$ cat src/rtl/seq_alu_pkg.sv
// Shared op/state encodings for seq_alu. The MUL opcode is legal only when
// SEQ_ALU_MUL_EN is defined.
package seq_alu_pkg;

  localparam logic [2:0] OP_AND = 3'b000;
  localparam logic [2:0] OP_OR  = 3'b001;
  localparam logic [2:0] OP_ADD = 3'b010;
  localparam logic [2:0] OP_MUL = 3'b011;
  localparam logic [2:0] OP_SUB = 3'b110;
  localparam logic [2:0] OP_SLT = 3'b111;

  typedef enum logic [1:0] {
    ST_IDLE = 2'd0,
    ST_BUSY = 2'd1,
    ST_DONE = 2'd2
  } state_t;

  function automatic logic op_legal(input logic [2:0] op);
    case (op)
      OP_AND, OP_OR, OP_ADD, OP_SUB, OP_SLT: return 1'b1;
`ifdef SEQ_ALU_MUL_EN
      OP_MUL: return 1'b1;
`endif
      default: return 1'b0;
    endcase
  endfunction

endpackage

$ cat src/rtl/seq_alu_comb.sv
// Single-cycle AND/OR/ADD/SUB/SLT result and signed overflow; unknown ops give 0.
module seq_alu_comb
  import seq_alu_pkg::*;
#(
  parameter int WIDTH = 32
) (
  input  logic [WIDTH-1:0] a,
  input  logic [WIDTH-1:0] b,
  input  logic [2:0]       op,
  output logic [WIDTH-1:0] res,
  output logic             ovf
);

  logic             sub;
  logic [WIDTH-1:0] b_eff;
  logic [WIDTH-1:0] sum;

  // SUB reuses the adder as a + ~b + 1
  assign sub   = (op == OP_SUB);
  assign b_eff = sub ? ~b : b;
  assign sum   = a + b_eff + {{(WIDTH-1){1'b0}}, sub};

  always_comb begin
    res = '0;
    ovf = 1'b0;
    case (op)
      OP_AND: res = a & b;
      OP_OR:  res = a | b;
      OP_ADD, OP_SUB: begin
        res = sum;
        ovf = (a[WIDTH-1] == b_eff[WIDTH-1]) && (sum[WIDTH-1] != a[WIDTH-1]);
      end
      OP_SLT: res = {{(WIDTH-1){1'b0}}, ($signed(a) < $signed(b))};
      default: ;
    endcase
  end

endmodule

$ cat src/rtl/seq_alu.sv
// Handshaked ALU: IDLE -> (BUSY) -> DONE with registered result and flags.
// Define SEQ_ALU_MUL_EN to build the iterative shift-add multiplier (op 011).
module seq_alu
  import seq_alu_pkg::*;
#(
  parameter  int WIDTH = 32,
  localparam int CNT_W = $clog2(WIDTH) + 1
) (
  input  logic             clk,
  input  logic             rst_n,
  input  logic             in_valid,
  output logic             in_ready,
  input  logic [WIDTH-1:0] a,
  input  logic [WIDTH-1:0] b,
  input  logic [2:0]       op,
  output logic             out_valid,
  input  logic             out_ready,
  output logic [WIDTH-1:0] z,
  output logic             zero,
  output logic             ovf,
  output logic             ill
);

  if (WIDTH < 4 || WIDTH > 64 || (64'd1 << CNT_W) <= 64'(WIDTH)) begin : g_bad_width
    $error("seq_alu: WIDTH out of range");
  end

  state_t           state_q, state_d;
  logic [WIDTH-1:0] c_res;
  logic             c_ovf;
  logic             legal;
  logic             start_mul;
  logic             mul_last;
  logic             accept;

  seq_alu_comb #(.WIDTH(WIDTH)) u_comb (
    .a   (a),
    .b   (b),
    .op  (op),
    .res (c_res),
    .ovf (c_ovf)
  );

  assign legal     = op_legal(op);
  assign in_ready  = (state_q == ST_IDLE);
  assign out_valid = (state_q == ST_DONE);
  assign accept    = in_ready && in_valid;

`ifdef SEQ_ALU_MUL_EN
  logic [2*WIDTH-1:0] mcand;
  logic [2*WIDTH-1:0] acc;
  logic [2*WIDTH-1:0] acc_nxt;
  logic [WIDTH-1:0]   mplier;
  logic [CNT_W-1:0]   cnt;

  assign start_mul = (op == OP_MUL);
  // mcand is pre-shifted each step, so it always equals a << (WIDTH-cnt)
  assign acc_nxt   = acc + (mplier[0] ? mcand : '0);
  assign mul_last  = (cnt == CNT_W'(1));

  always_ff @(posedge clk or negedge rst_n) begin
    if (!rst_n) begin
      mcand  <= '0;
      acc    <= '0;
      mplier <= '0;
      cnt    <= '0;
    end else if (accept && start_mul) begin
      mcand  <= {{WIDTH{1'b0}}, a};
      acc    <= '0;
      mplier <= b;
      cnt    <= CNT_W'(WIDTH);
    end else if (state_q == ST_BUSY) begin
      mcand  <= mcand << 1;
      acc    <= acc_nxt;
      mplier <= mplier >> 1;
      cnt    <= cnt - CNT_W'(1);
    end
  end
`else
  assign start_mul = 1'b0;
  assign mul_last  = 1'b0;
`endif

  always_ff @(posedge clk or negedge rst_n) begin
    if (!rst_n) state_q <= ST_IDLE;
    else        state_q <= state_d;
  end

  always_comb begin
    state_d = state_q;
    case (state_q)
      ST_IDLE: if (in_valid) state_d = start_mul ? ST_BUSY : ST_DONE;
      ST_BUSY: if (mul_last) state_d = ST_DONE;
      ST_DONE: if (out_ready) state_d = ST_IDLE;
      default: state_d = ST_IDLE;
    endcase
  end

  // Result/flags only change on entry to DONE, so they hold while it waits
  always_ff @(posedge clk or negedge rst_n) begin
    if (!rst_n) begin
      z    <= '0;
      zero <= 1'b0;
      ovf  <= 1'b0;
      ill  <= 1'b0;
    end else if (accept && !start_mul) begin
      z    <= legal ? c_res : '0;
      zero <= !legal || (c_res == '0);
      ovf  <= legal && c_ovf;
      ill  <= !legal;
    end
`ifdef SEQ_ALU_MUL_EN
    else if (state_q == ST_BUSY && mul_last) begin
      z    <= acc_nxt[WIDTH-1:0];
      zero <= (acc_nxt[WIDTH-1:0] == '0);
      ovf  <= |acc_nxt[2*WIDTH-1:WIDTH];
      ill  <= 1'b0;
    end
`endif
  end

endmodule

$ cat config.mk
export PLATFORM = ihp-sg13g2
export DESIGN_NAME = seq_alu
export DESIGN_NICKNAME = d
export VERILOG_FILES = /design/src/rtl/seq_alu_pkg.sv /design/src/rtl/seq_alu_comb.sv /design/src/rtl/seq_alu.sv
export SDC_FILE = /design/constraint.sdc
export NUM_CORES = 1
export LEC_CHECK = 0
export BUFFER_PORTS_ARGS = -buffer_cell sg13g2_buf_2
export CORE_MARGIN = 20
export CORE_UTILIZATION = 52
export DETAILED_ROUTE_END_ITERATION = 8
export GPL_TIMING_DRIVEN = 0
export PLACE_DENSITY = 0.81
export SYNTH_ARGS = -nofsm -noshare
export SYNTH_HDL_FRONTEND = slang
export SYNTH_HIERARCHICAL = 1
export SYNTH_SLANG_ARGS = --single-unit
$ cat constraint.sdc
create_clock -name clk -period 7.6 [get_ports clk]
set_clock_uncertainty 0.15 [all_clocks]
set_input_delay 1.14 -clock clk [delete_from_list [all_inputs] [get_ports clk]]
set_output_delay 1.14 -clock clk [all_outputs]
set_load 0.005 [all_outputs]
==> run summary, run 1 <==
Tap Count: 0
critical path's largest stage delay: 260 ps
outcome: completed
CP max FO: 8
final total power: 855.8 µW
Final setup viols: 0
largest net degree at the start of global routing: 9
Synth Register Bits: 36
largest area contributor in the netlist: dfrbpq_1
DRC Markers: 0
kind of critical path: in2reg
startpoint types: input port
Fill cells: 1473
final hold violations: 0
pwr dens: 56.64 nW/µm²
area occupied by multi-input gates: 9976 µm²
initial DRC count: 706
TritonRoute pass-1 iters: 5
routability cong.: 0.5138
WHS: 137.1 ps
synth warn: 4
WP buf/inv: 16
CP dominant cell by count: buf_1
synth unique cells: 34
I/O Pins: 108
postcts setup bufs: 0
Final ANT Viol Nets: 0
critical path's top delay family: buffers and inverters
max-cap viol count: 0
total core area: 24920 µm²
Skew-Pair Late Insertion Delay: 160 ps
post-DR vias/cell: 6.611
Clock transition at path regs: 30 ps
VDD IR max: 1.772 mV
Worst Tran Pin Value: 451.2 ps
GR Util All Layers: 11.80%
CTS Buf Count: 9
RSZ-0062 raised after global routing: false
crit share post-route: 81.95%
Reg area: 1764 µm²
vias in the first global route: 8597
GRT overflow: 0
Area Overhead vs Synth: 12.07%
max-fanout violation count: 0
Bufs on Longest Clock Path: 2
n_diodes: 0
Worst setup EP type: flop
initial core utilization: 54.10%
die area: 40410 µm²
Synth area leaders: dfrbpq_1 13%, o21ai_1 11%, xnor2_1 8.5%
Hold WC Path Type: reg2reg
Die Width: 201.0 µm
Worst Path Arrival: 6110 ps
first-pass GRT wire length: 56430 µm
root buffer cell: buf_8
leakage power: 677.0 nW
Seq/Total Area, Yosys: 13.08%
CP required: 7480 ps
share of cells above drive strength 1: 8.165%
Net Count, Synth: 1317
max-slew violation count: 0
Max Freq: 160.6 MHz
Die Y: 201.0 µm
Detailed Place HPWL: 30690 µm
Yosys top cell area share: 13.08%
Mapped Cells: 1246
setup TNS: 0 ps
port bufs: 72
WL per Instance: 25.54 µm
critical path's slowest cell: a221oi_1
total clock sinks: 36
fin crit period: 6228 ps
row count: 41
antenna violations before repair: 0
routed via count: 9474
total wire length: 36600 µm
CTS tree: done
Synth Cell Area: 13480 µm²
Synth Area per Inst: 10.82 µm²
post-cts sizing count: 0
Final nets: 1502
Relative slew margins: 82.01%
hold buffer count at cts: 0
H-tree lvl count: 3
==> tightest hold or removal path, stage by stage, from the launching register on <==
cell	delay, ps
dfrbpq_1	180
inv_1	30
a21oi_1	50
==> cell type report <==
| cell class | instances | share of cell area (%) |
|---|---|---|
| timing repair buffer | 174 | 9.222 |
| multi-input combinational | 993 | 66.02 |
| clock inverter | 4 | 0.1441 |
| inverter | 82 | 3.146 |
| clock buffer | 9 | 1.405 |
| sequential | 36 | 11.67 |
| buffer | 135 | 8.393 |
==> routing by layer <==
| metal | track usage, % | up-vias | routed length [µm] |
|---|---|---|---|
| Metal4 | 0.5969 | 5 | 3374 |
| Metal2 | 30.10 | 4281 | 17560 |
| Metal5 | 0 | - | 24 |
| Metal1 | - | 4677 | - |
| Metal3 | 17.91 | 511 | 15640 |
==> state kept, by name, summed over array words and instances, names as in the netlist <==
register / cells
zero: 1
z: 32
state_q: 1
ill: 1
ovf: 1
==> path summary, 6_finish.rpt <==
| path | slack (ps) | to | startpoint | cells past startpoint |
|---|---|---|---|---|
| max reg2reg | 6160 | z[0] | state_q[1] | 8 |
| min reg2reg | 140 | ill | ill | 2 |
| min | 140 | ill | ill | 2 |
| min in group asynchronous | 1160 | z[19] | rst_n | 2 |
| max in group asynchronous | 5600 | z[10] | rst_n | 4 |
| max | 1370 | zero | op[1] | 34 |
==> cell usage after synthesis (all sizes together) <==
| master | count |
|---|---|
| nand2b | 26 |
| buf | 135 |
| xnor2 | 79 |
| nand4 | 9 |
| and2 | 23 |
| o21ai | 159 |
| or3 | 5 |
| nor2 | 143 |
| nor4 | 31 |
| nor2b | 20 |
| and3 | 3 |
| a221oi | 26 |
| or4 | 1 |
| and4 | 6 |
| inv | 82 |
| a22oi | 86 |
| nand2 | 113 |
| or2 | 26 |
| nand3b | 8 |
| xor2 | 40 |
| a21oi | 94 |
| a21o | 20 |
| nor3 | 34 |
| mux2 | 17 |
| nand3 | 24 |
| dfrbpq | 36 |
==> kinds of logic after synthesis <==
| kind of cell | count (synthesis) | synth area share, % |
|---|---|---|
| multiplexers | 17 | 2.288 |
| XOR/XNOR | 119 | 12.81 |
| buffers and inverters | 217 | 12.94 |
| AO/OA/AOI/OAI | 385 | 28.71 |
| flip-flops | 36 | 13.08 |
| AND/OR/NAND/NOR | 472 | 30.16 |
==> layout by cell type, fill, tap and decap left out, types with 3 or more instances in the layout <==
master	n
nand3b_1	8
a22oi_1	86
buf_8	16
nand2_1	113
nand4_1	9
or3_1	5
and3_1	3
xor2_1	40
dfrbpq_1	36
buf_2	81
buf_1	212
mux2_1	17
a21oi_1	92
nand3_1	24
nor4_2	7
o21ai_1	159
xnor2_1	79
nor4_1	24
and2_1	23
nor2_1	142
a221oi_1	26
and4_1	6
a21o_1	20
nor2b_1	20
nor3_1	34
buf_4	6
nand2b_1	26
buf_16	3
or2_1	26
inv_1	85
==> through the flow <==
step / cell area, µm² / cells / util (%) / setup WS [ps]
floorplan: 13480 / 1246 / - / 2965
global placement: 14140 / 1318 / 56.72 / 2212
detailed placement: 14880 / 1420 / 59.69 / 1281
CTS: 15110 / 1433 / 60.63 / 1439
global route: 15110 / 1433 / 60.63 / 962.1
finish: 15110 / 1433 / 60.63 / 1372
==> power by group <==
group / internal, mW / switching [mW]
registers: 0.297 / 0.0109
logic: 0.171 / 0.234
clock network: 0.0884 / 0.0539
Power figures use the tool's default switching activity.
==> inputs of run 2 (changes only) <==
PLACE_DENSITY = 0.84   (was 0.81)
clock period = 5.5 ns   (was 7.6 ns; I/O delays follow)
==> run summary, run 2 (synthesis gave the netlist of run 1 again) <==
Worst Tran Pin Value: 482.3 ps
Final setup viols: 0
Metal2 wire length: 18330 µm
Fill cells: 1498
DRC Markers: 0
vias in the first global route: 8680
Metal3 wire length: 15730 µm
largest net degree at the start of global routing: 9
kind of critical path: in2reg
GR Util All Layers: 11.77%
Worst Path Arrival: 5160 ps
die area: 40410 µm²
final hold violations: 0
Biggest register: z
number of flip-flops in the largest register: 32
total clock sinks: 36
total core area: 24920 µm²
pre-CTS setup slack: -553.3 ps
antenna violations before repair: 0
max-cap viol count: 0
leakage power: 657.3 nW
VDD IR max: 1.764 mV
Die Width: 201.0 µm
total wire length: 37310 µm
WP buf/inv: 9
n_diodes: 0
Worst setup EP type: flop
critical path's top delay family: compound AO/OA/AOI/OAI gates
routability cong.: 0.5074
first-pass GRT wire length: 56230 µm
Die Y: 201.0 µm
TritonRoute pass-1 iters: 5
routed via count: 9630
share of cells above drive strength 1: 9.241%
port bufs: 72
WL per Instance: 25.73 µm
startpoint types: input port
CTS tree: done
crit share post-route: 95.92%
Detailed Place HPWL: 30720 µm
fin crit period: 5275 ps
Clock transition at path regs: 30 ps
GRT overflow: 0
Final WS setup: 224.6 ps
hold buffer count at cts: 0
Relative slew margins: 80.77%
CP max FO: 8
leading cell type in the layout, fill and taps excluded: buf_1
H-tree lvl count: 3
setup TNS: 0 ps
Routed Metal4 length: 3246 µm
CTS Buf Count: 9
row count: 41
Final nets: 1519
Skew-Pair Late Insertion Delay: 170 ps
root buffer cell: buf_8
commonest cells after routing, fill and taps aside: 216 x buf_1, 159 x o21ai_1, 142 x nor2_1
max-fanout violation count: 0
post-DR vias/cell: 6.641
CP required: 5390 ps
max-slew violation count: 0
Tap Count: 0
Hold WC Path Type: reg2reg
critical path's largest stage delay: 350 ps
I/O Pins: 108
final total power: 1.198 mW
Area Overhead vs Synth: 13.58%
pwr dens: 78.21 nW/µm²
initial DRC count: 722
initial core utilization: 54.10%
Bufs on Longest Clock Path: 2
Max Freq: 189.6 MHz
outcome: completed
critical path's slowest cell: a221oi_1
Final ANT Viol Nets: 0
-- run 2: cell types whose count changed in the layout (fill, tap and decap cells not counted), sizes merged --
cell,before,now
buf,318,335
-- run 2: final timing paths --
check	start	to	slack (ps)	depth (start not counted)
setup / recovery	op[1]	zero	220	31
hold / removal	ill	ill	160	2
setup reg to reg	state_q[1]	z[29]	4060	8
hold reg to reg	ill	ill	160	2
max in group asynchronous	rst_n	z[4]	3790	4
min in group asynchronous	rst_n	z[7]	820	2
-- run 2: area by class of cell --
| cell class | instances | area (µm²) | share of cell area, % |
|---|---|---|---|
| multi-input cells | 993 | 10010 | 65.37 |
| plain buffers | 135 | 1270 | 8.294 |
| clock buffers | 9 | 212.3 | 1.386 |
| flip-flops and latches | 36 | 1764 | 11.52 |
| clock inverters | 4 | 21.77 | 0.1422 |
| inverters | 82 | 475.4 | 3.104 |
| repair buffers | 191 | 1560 | 10.19 |
-- run 2: metrics by stage --
step	util [%]	std cells	cell area, µm²	hold slack (ps)
floorplan	-	1246	13480	122.2
global placement	56.72	1318	14140	127.5
detailed placement	59.69	1420	14880	153.2
CTS	60.75	1434	15140	162.1
global route	61.45	1450	15310	176.2
finish	61.45	1450	15310	158.2
-- run 2: routing by layer --
metal   share of wire (%)  vias to the layer above  GRT usage (%)
Metal5             0.0054                        -              0
Metal4                8.7                        2         0.9064
Metal3                 42                      521          17.57
Metal2                 49                     4403          30.05
Metal1                  -                     4704              -
-- run 2: timing repair --
| item | in CTS | in global routing |
|---|---|---|
| endpoints found under the setup margin | 1 | 1 |
| resized for setup | 6 | 11 |
| setup buffers | 1 | 16 |
| endpoints found under the hold margin | 0 | 0 |
| pin swaps | 1 | 13 |
-- run 2: where the power goes --
part / switching (mW) / internal [mW] / total, mW
clock network: 0.0740 / 0.122 / 0.197
logic: 0.331 / 0.244 / 0.575
registers: 0.0155 / 0.410 / 0.426
-- run 2: worst min-delay path: stages, from the launching register on --
cell and delay (ps):
dfrbpq_1 180, inv_1 30, a21oi_1 60
